`src/rtl/mem_arbiter_if.sv`:
```
// mem_arbiter_if
//   Bundles the three buses that meet at the memory arbiter:
//     icache side : iREN, iaddr (to arbiter); iwait, iload (from arbiter)
//     dcache side : dREN, dWEN, daddr, dstore (to arbiter); dwait, dload (from arbiter)
//     RAM side    : ramREN, ramWEN, ramaddr, ramstore (from arbiter); ramload, ramstate (to arbiter)
//   Modports:
//     slave  - the arbiter's view (serves the caches, drives the RAM)
//     master - the surrounding environment's view (caches + RAM)
interface mem_arbiter_if #(
    parameter int unsigned WORD_W = 32,
    parameter int unsigned ADDR_W = 32
);
    logic              iREN;
    logic [ADDR_W-1:0] iaddr;
    logic              iwait;
    logic [WORD_W-1:0] iload;

    logic              dREN;
    logic              dWEN;
    logic [ADDR_W-1:0] daddr;
    logic [WORD_W-1:0] dstore;
    logic              dwait;
    logic [WORD_W-1:0] dload;

    logic              ramREN;
    logic              ramWEN;
    logic [ADDR_W-1:0] ramaddr;
    logic [WORD_W-1:0] ramstore;
    logic [WORD_W-1:0] ramload;
    logic [1:0]        ramstate;

    modport slave (
        input  iREN, iaddr, dREN, dWEN, daddr, dstore, ramload, ramstate,
        output iwait, iload, dwait, dload, ramREN, ramWEN, ramaddr, ramstore
    );

    modport master (
        output iREN, iaddr, dREN, dWEN, daddr, dstore, ramload, ramstate,
        input  iwait, iload, dwait, dload, ramREN, ramWEN, ramaddr, ramstore
    );
endinterface

```
`src/rtl/mem_arbiter.sv`:
```
// mem_arbiter
//   Shares one single-port RAM between the icache miss port and the dcache.
//   A grant is held for a whole RAM transaction. The dcache normally wins,
//   but after STARVE_LIMIT dcache grants made while the icache was waiting,
//   the icache is forced ahead. Every completion is followed by one IDLE
//   cycle before the next grant.
//   Ports:
//     CLK   - clock, rising edge
//     nRST  - asynchronous active-low reset
//     bus   - mem_arbiter_if.slave (icache, dcache and RAM buses)
//   Parameters:
//     WORD_W, ADDR_W - data / address widths (must match the interface)
//     STARVE_LIMIT   - dcache grants tolerated while iREN pends (>=1)
module mem_arbiter #(
    parameter int unsigned WORD_W       = 32,
    parameter int unsigned ADDR_W       = 32,
    parameter int unsigned STARVE_LIMIT = 4
) (
    input logic           CLK,
    input logic           nRST,
    mem_arbiter_if.slave  bus
);
    localparam int unsigned CNT_W = $clog2(STARVE_LIMIT + 1);
    localparam logic [CNT_W-1:0] LIMIT = CNT_W'(STARVE_LIMIT);

    typedef enum logic [1:0] {IDLE, IGRANT, DGRANT} state_t;
    typedef enum logic [1:0] {RAM_FREE, RAM_BUSY, RAM_ACCESS, RAM_ERROR} ramstate_t;

    state_t           state;
    logic [CNT_W-1:0] starve_cnt;

    logic dreq;
    logic ram_done;

    assign dreq     = bus.dREN | bus.dWEN;
    assign ram_done = (bus.ramstate == RAM_ACCESS);

    // Grant decision and transaction tracking. A granted requester that
    // withdraws before ACCESS aborts back to IDLE without a wait pulse.
    always_ff @(posedge CLK or negedge nRST) begin
        if (!nRST) begin
            state      <= IDLE;
            starve_cnt <= '0;
        end else begin
            case (state)
                IDLE: begin
                    if (dreq && bus.iREN && starve_cnt == LIMIT) begin
                        state <= IGRANT;
                    end else if (dreq) begin
                        state <= DGRANT;
                        if (bus.iREN && starve_cnt != LIMIT)
                            starve_cnt <= starve_cnt + 1'b1;
                    end else if (bus.iREN) begin
                        state <= IGRANT;
                    end
                end
                IGRANT: begin
                    if (!bus.iREN) begin
                        state <= IDLE;
                    end else if (ram_done) begin
                        state      <= IDLE;
                        starve_cnt <= '0;
                    end
                end
                DGRANT: begin
                    if (!dreq || ram_done)
                        state <= IDLE;
                end
                default: state <= IDLE;
            endcase
        end
    end

    logic              iwait_c, dwait_c, ramren_c, ramwen_c;
    logic [WORD_W-1:0] iload_c, dload_c, ramstore_c;
    logic [ADDR_W-1:0] ramaddr_c;

    // RAM controls and completion strobes follow the live request in the
    // granted state so a 0-wait RAM completes in the grant cycle itself.
    always_comb begin
        iwait_c    = 1'b1;
        dwait_c    = 1'b1;
        iload_c    = '0;
        dload_c    = '0;
        ramren_c   = 1'b0;
        ramwen_c   = 1'b0;
        ramaddr_c  = '0;
        ramstore_c = '0;
        case (state)
            IGRANT: begin
                ramren_c  = bus.iREN;
                ramaddr_c = bus.iaddr;
                if (bus.iREN && ram_done) begin
                    iwait_c = 1'b0;
                    iload_c = bus.ramload;
                end
            end
            DGRANT: begin
                ramwen_c   = bus.dWEN;
                ramren_c   = bus.dREN & ~bus.dWEN;
                ramaddr_c  = bus.daddr;
                ramstore_c = bus.dstore;
                if (dreq && ram_done) begin
                    dwait_c = 1'b0;
                    if (!bus.dWEN)
                        dload_c = bus.ramload;
                end
            end
            default: ;
        endcase
    end

    assign bus.iwait    = iwait_c;
    assign bus.iload    = iload_c;
    assign bus.dwait    = dwait_c;
    assign bus.dload    = dload_c;
    assign bus.ramREN   = ramren_c;
    assign bus.ramWEN   = ramwen_c;
    assign bus.ramaddr  = ramaddr_c;
    assign bus.ramstore = ramstore_c;
endmodule

```
`src/flat_wrapper.sv`:
```
// flat-port wrapper written by rule: the top's interface ports become plain ports
module mem_arbiter_flat 
#(
    parameter int unsigned WORD_W       = 32,
    parameter int unsigned ADDR_W       = 32,
    parameter int unsigned STARVE_LIMIT = 4
)
  (CLK, nRST, bus_iREN, bus_iaddr, bus_dREN, bus_dWEN, bus_daddr, bus_dstore, bus_ramload, bus_ramstate, bus_iwait, bus_iload, bus_dwait, bus_dload, bus_ramREN, bus_ramWEN, bus_ramaddr, bus_ramstore);
  mem_arbiter_if #(.WORD_W(WORD_W), .ADDR_W(ADDR_W)) bus_i ();
  input logic CLK;
  input logic nRST;
  input wire logic [$bits(bus_i.iREN)-1:0] bus_iREN;
  input wire logic [$bits(bus_i.iaddr)-1:0] bus_iaddr;
  input wire logic [$bits(bus_i.dREN)-1:0] bus_dREN;
  input wire logic [$bits(bus_i.dWEN)-1:0] bus_dWEN;
  input wire logic [$bits(bus_i.daddr)-1:0] bus_daddr;
  input wire logic [$bits(bus_i.dstore)-1:0] bus_dstore;
  input wire logic [$bits(bus_i.ramload)-1:0] bus_ramload;
  input wire logic [$bits(bus_i.ramstate)-1:0] bus_ramstate;
  output wire logic [$bits(bus_i.iwait)-1:0] bus_iwait;
  output wire logic [$bits(bus_i.iload)-1:0] bus_iload;
  output wire logic [$bits(bus_i.dwait)-1:0] bus_dwait;
  output wire logic [$bits(bus_i.dload)-1:0] bus_dload;
  output wire logic [$bits(bus_i.ramREN)-1:0] bus_ramREN;
  output wire logic [$bits(bus_i.ramWEN)-1:0] bus_ramWEN;
  output wire logic [$bits(bus_i.ramaddr)-1:0] bus_ramaddr;
  output wire logic [$bits(bus_i.ramstore)-1:0] bus_ramstore;
  assign bus_i.iREN = bus_iREN;
  assign bus_i.iaddr = bus_iaddr;
  assign bus_i.dREN = bus_dREN;
  assign bus_i.dWEN = bus_dWEN;
  assign bus_i.daddr = bus_daddr;
  assign bus_i.dstore = bus_dstore;
  assign bus_i.ramload = bus_ramload;
  assign bus_i.ramstate = bus_ramstate;
  assign bus_iwait = bus_i.iwait;
  assign bus_iload = bus_i.iload;
  assign bus_dwait = bus_i.dwait;
  assign bus_dload = bus_i.dload;
  assign bus_ramREN = bus_i.ramREN;
  assign bus_ramWEN = bus_i.ramWEN;
  assign bus_ramaddr = bus_i.ramaddr;
  assign bus_ramstore = bus_i.ramstore;
  mem_arbiter #(.WORD_W(WORD_W), .ADDR_W(ADDR_W), .STARVE_LIMIT(STARVE_LIMIT)) u_core (.CLK(CLK), .nRST(nRST), .bus(bus_i));
endmodule
```
`config.mk`:
```
export PLATFORM = ihp-sg13g2
export DESIGN_NAME = mem_arbiter_flat
export DESIGN_NICKNAME = d
export VERILOG_FILES = /design/src/rtl/mem_arbiter_if.sv /design/src/rtl/mem_arbiter.sv /design/src/flat_wrapper.sv
export SDC_FILE = /design/constraint.sdc
export NUM_CORES = 1
export LEC_CHECK = 0
export ABC_AREA = 0
export BUFFER_PORTS_ARGS = -buffer_cell sg13g2_buf_2
export CORE_MARGIN = 24
export CORE_UTILIZATION = 30
export DETAILED_ROUTE_END_ITERATION = 10
export GPL_TIMING_DRIVEN = 0
export PLACE_DENSITY = 0.92
export SETUP_SLACK_MARGIN = 0.05
export SYNTH_ARGS = -nofsm -noshare
export SYNTH_HDL_FRONTEND = slang
export SYNTH_SLANG_ARGS = --single-unit
export TNS_END_PERCENT = 5
```
`constraint.sdc`:
```
create_clock -name CLK -period 1.3 [get_ports CLK]
set_input_delay 0.065 -clock CLK [delete_from_list [all_inputs] [get_ports CLK]]
set_output_delay 0.065 -clock CLK [all_outputs]
set_load 0.01 [all_outputs]
```
* Word level (Yosys, flattened, before mapping) *
Index checks and enable logic that the tools add are counted.

word-level totals
  flip-flop bits (word level) = 5
  output and inout port bits = 132
  bits of input ports = 135

cells by class
  reductions and logical operators = 11
  equal/unequal tests = 13
  multiplexer cells = 26
  bitwise operators = 3
  $add $sub $neg = 1

operators with widths
  kind                                                   number
  2-to-1 mux 32 bit                                      6
  case mux 32 bit (2 select lines)                       1
  2-to-1 mux 3 bit                                       5
  2-to-1 mux 2 bit                                       6
  inequality test 2 x 1 -> 1 bit, second input constant  4
  case mux 2 bit (3 select lines)                        1
  case mux 3 bit (2 select lines)                        1
  AND reduction 6 bit                                    1
  logical AND 1 bit                                      5
  2-to-1 mux 1 bit                                       5
  == test 2 bit, second input constant                   2
  inequality test 2 bit, second input constant           2
  inequality test 4 x 2 -> 1 bit, second input constant  1
  adder 3 x 1 -> 3 bit, second input constant            1
  == test 3 bit, second input constant                   1
  inequality test 3 x 2 -> 1 bit, second input constant  1
  inequality test 3 bit, second input constant           1
  AND reduction 3 bit                                    1
  == test 2 x 1 -> 1 bit, second input constant          1
  zero test 2 bit                                        1
  case mux 1 bit (2 select lines)                        1
  nonzero test 2 bit                                     1
  AND 1 bit                                              1
  zero test 1 bit                                        1
  3 further kinds                                        3

* Logic depth before layout (Yosys ltp) *
Gate-level depths: netlist (run 1).

  word-level depth = 6
  mapped depth = 7

* Worst setup path before layout (run 1) *
Ideal clock, no wire load.

  path type = flip-flop to flip-flop
  start = register u_core.state[1]
  end = register u_core.starve_cnt[0]
  path slack = 355 ps
  data required time = 1,182 ps
  path buffers = 1
  data arrival time = 827 ps
  cell stages (with the launch flop) = 7
  clock period less this slack = 945 ps
  cells stage by stage = dfrbpq_1 buf_8 nand3b_1 nor2_2 a21oi_2 nor4_2 nand2b_1

on the way
  word-level cells in the longest chain between the ends = 3
  elaborated cells on any way between the ends = 10
  classes of those cells = eq/ne: 6; mux: 1; reduce/logical: 3

ends and longest elaborated chain
  item                                                                    line               RTL
  from (decl)                                                             mem_arbiter.sv:29  state_t state;
  from (signal assigned)                                                  mem_arbiter.sv:42  state <= IDLE;
  from (signal assigned)                                                  mem_arbiter.sv:48  state <= IGRANT;
  from (signal assigned)                                                  mem_arbiter.sv:50  state <= DGRANT;
  == test 2 x 1 -> 1 bit or zero test 2 bit (tied branches)               mem_arbiter.sv:45  case (state)
  inequality test 2 x 1 -> 1 bit (no line), or another cell as far along  --
  AND reduction 6 bit (no line)                                           --
  to (signal assigned)                                                    mem_arbiter.sv:52  starve_cnt <= starve_cnt + 1'b1;
  to (decl)                                                               mem_arbiter.sv:30  logic [CNT_W-1:0] starve_cnt;

Parallel ways exist; a longest one is shown, timed or not.
A chain may end at the register's enable or synchronous reset.

* Worst setup path after layout (run 1) *
  start = register u_core.state[0]
  end = output port bus_dload[29]

on the way
  word-level cells in the longest chain between the ends = 2

ends and longest elaborated chain
  item               line                RTL
  == test 2 bit      mem_arbiter.sv:89   case (state)
  2-to-1 mux 32 bit  mem_arbiter.sv:89
  to (decl)          flat_wrapper.sv:23  output wire logic [$bits(bus_i.dload)-1:0] bus_dload;

No other way between the ends.

==> run_results.csv, run 1 <==
group,metric,value,unit
drt,drt_iter0_drc,321,
logic_synthesis,synth.top_cells.by_count,"and2_1, inv_1, a22oi_1",
floorplanning,rows,22,
floorplanning,num_tap_cells,0,
clocking,cts_buffers,3,
critical_path,rrSetupSlack,180,ps
critical_path,timing.rr.end,"u_core.starve_cnt[0]$_DFFE_PN0P_",
critical_path,timing.rr.start,"u_core.state[0]$_DFFE_PN0P_",
sta,drv_fanout,0,
clocking,clock_latency,160,ps
logic_synthesis,synth_warnings,1,
floorplanning,fp.dieH,136,µm
final_layout,multi_input_area,0.00165,mm²
critical_path,path_max_fanout,8,
sta,period_share,97.5,%
drt,wl_metal3,9.04,mm
drt,drc,0,
placed_design,port_buffers,266,
pwr,p_per_area,487,mW/mm²
logic_synthesis,synth.distinct_cells,24,
sta,finalHoldViolCount,0,
clocking,path_clk_slew,30,ps
drt,ant_nets,0,
pwr,power,0.00261,W
sta,clock_skew,1.03,ps
flow_run,max_cap_violations,0,
outcome,status,"completed",
pwr,p_leak,186,nW
final_layout,seqCellArea,247,µm²
worst_hold_path,worstHoldStart,"bus_iREN",
clocking,clock-sinks,5,
final_layout,finalNetCount,665,
final_layout,diodes,0,
drt,vias_per_cell,5.06,
drt,drtPass1Iterations,4,
floorplanning,dieArea,0.0184,mm²
critical_path,crit_arrival,1200,ps
global_route,grt_pass1_wl,21.3,mm
clocking,tritoncts,"done",
global_route,antenna_found_initial,0,
logic_synthesis,synth_nets,363,
sta,finalSetupViolCount,0,
clocking,cts_hold_buf,0,
critical_path,worstSetupPathType,"reg2out",
pwr,ir_worst_vdd,7.47,mV
critical_path,critPathCaptureType,"primary output",
global_route,gr-total-overflow,0,
sta,report.final.slew_viol_count,0,
logic_synthesis,synth.most_common_cell,"and2_1",
logic_synthesis,synthCells,228,
drt,metal2_length,6.99,mm
final_layout,drive_gt1_share,59.0,%
sta,slew_headroom,92.8,%
final_layout,syn_to_final_growth,133,%
final_layout,fillers,321,
worst_hold_path,whs_path_depth,3,
placed_design,dp_hpwl,14.6,mm
critical_path,cp.required,1240,ps
drt,wl,17.0,mm
drt,wl_metal4,942,µm
critical_path,reg2reg_depth,9,
logic_synthesis,synth_area_leaders,"and2_1, a22oi_1, dfrbpq_1, inv_1, buf_8",
sta,fmax,0.789,GHz
clocking,clk_path_buf_depth,2,
global_route,grt_usage,11.2,%
clocking,ctsHtreeMaxLevel,1,
floorplanning,start_util,31.7,%
sta,whs,105,ps
placed_design,gp_congestion,0.681,
global_route,grt_pass1_vias,2486,
clocking,cts_root_buf,"buf_4",
sta,fin_crit,1270,ps
logic_synthesis,synthFlopType,"dfrbpq_1",
floorplanning,fp.dieW,136,µm
logic_synthesis,seq_area_frac_synth,10.6,%
global_route,grt_max_degree,9,
floorplanning,pin_count,267,
logic_synthesis,syn_area_per_cell,10.1,µm²
drt,wl_per_cell,32.1,µm
drt,vias,2676,
worst_hold_path,min_path_type,"in2reg",
worst_hold_path,hold-path-endpoint,"u_core.state[0]$_DFFE_PN0P_",
logic_synthesis,synth_area,0.00230,mm²
logic_synthesis,yosysTopAreaCell,"and2_1",
logic_synthesis,synth.top_cell.area_share,38.6,%
logic_synthesis,ys_seq_elements,5,
critical_path,critPathLaunchType,"flop",
sta,tightest_slew,181,ps
sta,rsz0062_at_grt,"true",
floorplanning,core_area,0.00726,mm²
worst max-delay path by stage:
stage	from	to	slack, ps	cells past startpoint
6_report	u_core.state[0]$_DFFE_PN0P_	bus_dload[29]	30	8
5_1_grt	u_core.state[0]$_DFFE_PN0P_	bus_dload[1]	-60	8
4_1_cts	u_core.state[0]$_DFFE_PN0P_	bus_dload[3]	40	8
3_5_place_dp	u_core.state[0]$_DFFE_PN0P_	bus_ramaddr[30]	-170	10
3_3_place_gp	u_core.state[1]$_DFFE_PN0P_	bus_ramaddr[27]	220	8
2_1_floorplan	u_core.state[1]$_DFFE_PN0P_	u_core.starve_cnt[0]$_DFFE_PN0P_	350	6
layer usage:
| metal | vias up | share of wire [%] | GRT usage [%] |
|---|---|---|---|
| Metal5 | - | 0 | 0 |
| Metal4 | 0 | 5.5 | 0.254 |
| Metal3 | 140 | 53 | 20.4 |
| Metal2 | 1198 | 41 | 24.4 |
| Metal1 | 1338 | - | - |
where the power goes:
group,internal [W],switching [W]
Clock,0.0000863,0.0000447
Combinational,0.00111,0.00104
Sequential,0.000295,0.0000368
Total,0.00149,0.00112
repair_timing:
action | 4_1_cts | 5_1_grt
setup buffers | 8 | 6
pin swaps | 3 | 22
cloned | 0 | 0
setup endpoints to repair | 125 | 104
resized for setup | 27 | 30
critical path, cell delays in order, from the launching register on:
cell,delay [ps]
dfrbpq_2,190
buf_8,70
buf_16,70
nand2b_1,110
nor3_2,190
buf_2,140
buf_8,80
and2_1,100
buf_2,90
registers in the layout (all words and copies together) (netlist names):
name / cells
u_core.starve_cnt: 3
u_core.state: 2
cell families (layout without fill, tap and decap cells):
| logic type | after synthesis | after routing | synth area share (%) |
|---|---|---|---|
| buffers and inverters | 54 | 355 | 18.3 |
| multiplexers | 1 | 1 | 0.788 |
| AND/OR/NAND/NOR | 123 | 123 | 49.4 |
| flip-flops | 5 | 5 | 10.6 |
| AO/OA/AOI/OAI | 45 | 45 | 20.9 |
through the flow:
stage	cell area, µm²	std cells	setup WS (ps)	TNS (ps)	utilization, %
2_1_floorplan	2300	228	355	0	-
3_3_place_gp	4720	494	222	0	64.9
3_5_place_dp	4840	511	-174	-4520	66.6
4_1_cts	5050	523	35.5	0	69.5
5_1_grt	5360	529	-62.6	-805	73.8
6_report	5360	529	32.5	0	73.8
cell type report:
cell class                 instances  share of cell area [%]
buffer                            19                    5.72
timing repair buffer             297                    54.5
clock inverter                     1                   0.101
clock buffer                       3                   0.812
sequential                         5                    4.60
inverter                          35                    3.59
multi-input combinational        169                    30.7
layout by cell type, fill, tap and decap left out, types with 2 or more instances in the layout:
cell      count
a21oi_1       5
buf_8        13
dfrbpq_1      4
buf_1        16
and2_1       97
o21ai_1       5
nor2_2        2
a22oi_1      32
nor2_1        2
a221oi_1      2
buf_4         7
buf_2       278
nand3_1       2
nand2_1       3
buf_16        5
nor2b_1       4
nand2b_1      5
inv_1        35
nand3b_1      2
Note: power is estimated with default switching activity, not from simulation.
==> run 2: changes to the inputs <==
- CORE_MARGIN: 24 -> 25
==> run_results.csv, run 2 (same netlist as run 1, synthesis figures left out) <==
group,metric,value,unit
outcome,status,"completed",
pwr,p_leak,179,nW
final_layout,final_util,72.8,%
placed_design,dpl_worst_slack,-170,ps
clocking,path_clk_slew,30,ps
sta,layout_setup_ws,60.5,ps
global_route,grt_usage,10.8,%
global_route,grt_max_degree,9,
placed_design,dp_hpwl,14.4,mm
clocking,ctsHtreeMaxLevel,1,
critical_path,rrSetupSlack,140,ps
floorplanning,fp.dieH,138,µm
global_route,grt_pass1_wl,21.9,mm
global_route,gr-total-overflow,0,
critical_path,critPathCaptureType,"primary output",
sta,fmax,0.807,GHz
floorplanning,dieArea,0.0189,mm²
final_layout,largest-register,"u_core.starve_cnt",
drt,ant_nets,0,
sta,period_share,95.3,%
floorplanning,start_util,31.9,%
critical_path,crit_arrival,1170,ps
placed_design,port_buffers,266,
pwr,ir_worst_vdd,4.84,mV
floorplanning,fp.dieW,138,µm
final_layout,syn_to_final_growth,128,%
clocking,cts_hold_buf,0,
critical_path,timing.rr.start,"u_core.state[0]$_DFFE_PN0P_",
final_layout,drive_gt1_share,58.3,%
critical_path,path_max_fanout,8,
critical_path,critPathLaunchType,"flop",
final_layout,largest_register_ffs,3,
sta,finalSetupViolCount,0,
drt,drtPass1Iterations,4,
global_route,antenna_found_initial,0,
sta,report.final.slew_viol_count,0,
critical_path,cp.required,1240,ps
clocking,clock-sinks,5,
global_route,grt_use_metal2,23.7,%
drt,vias,2581,
clocking,clock_latency,160,ps
flow_run,max_cap_violations,0,
floorplanning,core_area,0.00722,mm²
sta,slew_headroom,94.0,%
drt,wl,16.2,mm
floorplanning,rows,22,
worst_hold_path,min_path_type,"in2async",
clocking,cts_buffers,3,
final_layout,multi_input_area,0.00165,mm²
clocking,cts_root_buf,"buf_4",
sta,whs,115,ps
final_layout,layout_common_cells,"buf_2, and2_1, inv_1",
clocking,clk_path_buf_depth,2,
global_route,busiest_layer,"Metal2",
final_layout,diodes,0,
pwr,p_per_area,482,mW/mm²
clocking,tritoncts,"done",
sta,rsz0062_at_grt,"true",
final_layout,fillers,359,
critical_path,timing.rr.end,"u_core.starve_cnt[0]$_DFFE_PN0P_",
drt,drt_iter0_drc,265,
floorplanning,pin_count,267,
final_layout,seqCellArea,247,µm²
floorplanning,num_tap_cells,0,
sta,fin_setup_tns,0,ps
final_layout,biggestRegsByFlops,"u_core.starve_cnt x3, u_core.state x2",
sta,clock_skew,4.09,ps
final_layout,finalNetCount,669,
global_route,grt_pass1_vias,2577,
drt,drc,0,
critical_path,worstSetupPathType,"reg2out",
drt,vias_per_cell,4.84,
final_layout,final_common_cell,"buf_2",
pwr,power,0.00253,W
sta,drv_fanout,0,
global_route,grtUsagemetal4,0,%
sta,fin_crit,1240,ps
drt,wl_per_cell,30.4,µm
placed_design,gp_congestion,0.669,
global_route,grt_use_metal3,19.8,%
sta,tightest_slew,150,ps
critical_path,reg2reg_depth,9,
sta,finalHoldViolCount,0,
## run 2: cell types whose count changed in the layout (fill, tap and decap cells not counted), sizes merged
cell / delta
buf: +4
## run 2: per-stage QoR
stage | cells | instance area, µm²
finish | 533 | 5260
global route | 533 | 5260
CTS | 527 | 5070
detailed placement | 511 | 4840
global placement | 494 | 4720
floorplan | 228 | 2300
## run 2: worst max-delay path: stages, from the launching register on
cell and delay (ps):
dfrbpq_2 190, buf_8 80, buf_16 70, nand2b_2 110, nor3_2 150, buf_2 130, buf_8 80, and2_1 110
buf_2 100
## run 2: area by class of cell
cell class,count,share of cell area (%)
clock buffer,3,0.828
buffer,19,4.55
clock inverter,1,0.103
multi-input combinational,169,31.4
timing repair buffer,301,54.8
inverter,35,3.66
sequential,5,4.69
## run 2: worst max-delay path by stage
| stage | from | endpoint | depth (start not counted) |
|---|---|---|---|
| 4_1_cts | u_core.state[0]$_DFFE_PN0P_ | bus_dload[7] | 8 |
| 3_3_place_gp | u_core.state[1]$_DFFE_PN0P_ | bus_ramaddr[26] | 8 |
| 5_1_grt | u_core.state[0]$_DFFE_PN0P_ | bus_dload[30] | 8 |
| 3_5_place_dp | u_core.state[0]$_DFFE_PN0P_ | bus_ramaddr[30] | 10 |
| 2_1_floorplan | u_core.state[1]$_DFFE_PN0P_ | u_core.starve_cnt[0]$_DFFE_PN0P_ | 6 |
| 6_report | u_core.state[0]$_DFFE_PN0P_ | bus_dload[30] | 8 |
## run 2: layer usage
layer   up-vias  part of all wire (%)  wire, µm
Metal4        0                   1.7       275
Metal5        -                     0         0
Metal2     1177                    46      7380
Metal1     1341                     -         -
Metal3       63                    53      8540
## run 2: report_power, final
group | internal [W] | switching, W
clock network | 0.0000864 | 0.0000473
logic | 0.00107 | 0.000993
registers | 0.000295 | 0.0000404
## run 2: timing repair
action | 4_1_cts | 5_1_grt
pin swaps | 4 | 7
setup buffers | 12 | 8
endpoints found under the setup margin | 122 | 105
gates resized for setup | 24 | 26
==> run 3: changes to the inputs <==
- REMOVE_ABC_BUFFERS: default -> 1
==> run_results.csv, run 3 (same netlist as run 1, synthesis figures left out) <==
group,metric,value,unit
final_layout,fin_cells,513,
clocking,clock-sinks,5,
final_layout,drive_gt1_share,58.3,%
critical_path,cp_slowest_cell,"dfrbpq_2",
placed_design,gp_congestion,0.689,
sta,period_share,92.3,%
placed_design,dp_cells,504,
clocking,clk_path_buf_depth,2,
global_route,grt_pass1_vias,2365,
placed_design,dp_hpwl,14.9,mm
placed_design,placed_cell_area,0.00470,mm²
global_route,grt_usage,10.8,%
clocking,cts_buffers,3,
pwr,ir_worst_vdd,4.26,mV
pwr,p_int,0.00131,W
placed_design,port_buffers,266,
final_layout,final_util,67.7,%
floorplanning,start_util,31.9,%
clocking,cts_root_buf,"buf_4",
sta,fmax,0.834,GHz
drt,wl_per_cell,31.6,µm
sta,drv_fanout,0,
final_layout,final_common_cell,"buf_2",
floorplanning,rows,22,
pwr,netSwitchingFraction,45.5,%
sta,slew_headroom,92.6,%
global_route,gr-total-overflow,0,
final_layout,final_area,0.00489,mm²
floorplanning,pin_count,267,
critical_path,crit_arrival,1130,ps
final_layout,syn_to_final_growth,112,%
drt,metal2_length,8.81,mm
drt,ant_nets,0,
critical_path,path_buf_inv,7,
sta,finalSetupViolCount,0,
pwr,p_leak,188,nW
drt,wl,16.2,mm
critical_path,cp.required,1240,ps
placed_design,dpl_worst_slack,-174,ps
final_layout,biggestRegsByFlops,"u_core.starve_cnt x3, u_core.state x2",
final_layout,largest_register_ffs,3,
floorplanning,dieArea,0.0189,mm²
pwr,p_comb_share,80.1,%
pwr,pwr-share-seq,14.6,%
drt,drtPass1Iterations,4,
outcome,status,"completed",
drt,wl_metal3,6.90,mm
critical_path,critPathLaunchType,"flop",
sta,layout_setup_ws,101,ps
final_layout,fillers,400,
critical_path,worstPathCellList,"inv_4 > nor2_2 > buf_2 > buf_4 > buf_8 > buf_4 > a22oi_1 > inv_1 > buf_2",
drt,vias,2553,
floorplanning,core_area,0.00722,mm²
global_route,grt_pass1_wl,21.8,mm
pwr,clkPwrFrac,5.4,%
floorplanning,num_tap_cells,0,
sta,report.final.slew_viol_count,0,
final_layout,finalNetCount,649,
drt,drt_iter0_drc,225,
clocking,ctsHtreeMaxLevel,1,
global_route,antenna_found_initial,0,
global_route,grt_max_degree,9,
critical_path,critPathCaptureType,"primary output",
critical_path,path_max_fanout,8,
sta,clock_skew,2.63,ps
drt,wl_metal4,518,µm
drt,vias_per_cell,4.98,
pwr,p_per_area,492,mW/mm²
clocking,clock_latency,160,ps
sta,rsz0062_at_grt,"true",
clocking,path_clk_slew,30,ps
sta,tightest_slew,185,ps
pwr,netSwitchingPower,0.00109,W
sta,fin_crit,1200,ps
final_layout,diodes,0,
critical_path,crit_family,"buffers and inverters",
worst_hold_path,min_path_type,"in2reg",
final_layout,layout_common_cells,"buf_2, and2_1, inv_1",
floorplanning,fp.dieW,138,µm
floorplanning,fp.dieH,138,µm
critical_path,max_stage_delay,230,ps
sta,finalHoldViolCount,0,
flow_run,max_cap_violations,0,
final_layout,largest-register,"u_core.starve_cnt",
drt,drc,0,
critical_path,worstSetupPathType,"reg2out",
clocking,tritoncts,"done",
-- run 3: power by group through the flow --
stage               clock, W  combinational [W]  sequential (W)
finish              0.000129            0.00193        0.000351
global route        0.000142            0.00207        0.000357
CTS                 0.000133            0.00185        0.000346
detailed placement         0            0.00176        0.000349
global placement           0            0.00149        0.000348
floorplan                  0           0.000840        0.000338
-- run 3: repair_timing --
action,4_1_cts,5_1_grt
cloned,0,0
hold buffers,0,0
pin swaps,1,1
gates resized for setup,18,18
setup endpoints to repair,103,93
setup buffers,2,3
-- run 3: final timing paths --
| check | slack, ps | depth (start not counted) | endpoint | from |
|---|---|---|---|---|
| max in group asynchronous | 1160 | 1 | u_core.state[0]$_DFFE_PN0P_ | nRST |
| min reg2reg | 320 | 2 | u_core.starve_cnt[2]$_DFFE_PN0P_ | u_core.starve_cnt[2]$_DFFE_PN0P_ |
| max reg2reg | 220 | 8 | u_core.starve_cnt[2]$_DFFE_PN0P_ | u_core.state[1]$_DFFE_PN0P_ |
| min | 110 | 3 | u_core.state[0]$_DFFE_PN0P_ | bus_iREN |
| min in group asynchronous | 120 | 1 | u_core.starve_cnt[2]$_DFFE_PN0P_ | nRST |
| max | 100 | 9 | bus_ramaddr[27] | u_core.state[1]$_DFFE_PN0P_ |
-- run 3: routing by layer --
layer | share of wire, % | track usage [%] | vias up
Metal1 | - | - | 1298
Metal2 | 54 | 28.2 | 1173
Metal3 | 42 | 16.5 | 82
Metal4 | 3.2 | 0 | 0
Metal5 | 0 | 0 | -
-- run 3: stage by stage --
step                total power (W)  hold WS [ps]  setup TNS, ps
floorplan                   0.00118           162         -34180
global placement            0.00184           268         -71200
detailed placement          0.00211           272          -1340
CTS                         0.00232           105              0
global route                0.00256           113              0
finish                      0.00241           113              0
-- run 3: worst min-delay path: cells and delay by family --
family,cells,cell delay [ps]
simple gates,1,50
buf+inv,1,80
compound gates,1,40
-- run 3: cell type report --
type                       instances  area, µm²  share of cell area (%)
sequential                         5        247                    5.04
clock buffer                       3       43.5                   0.890
clock inverter                     1       5.44                   0.111
multi-input combinational        169       1640                    33.5
inverter                          35        196                    4.01
timing repair buffer             300       2760                    56.4
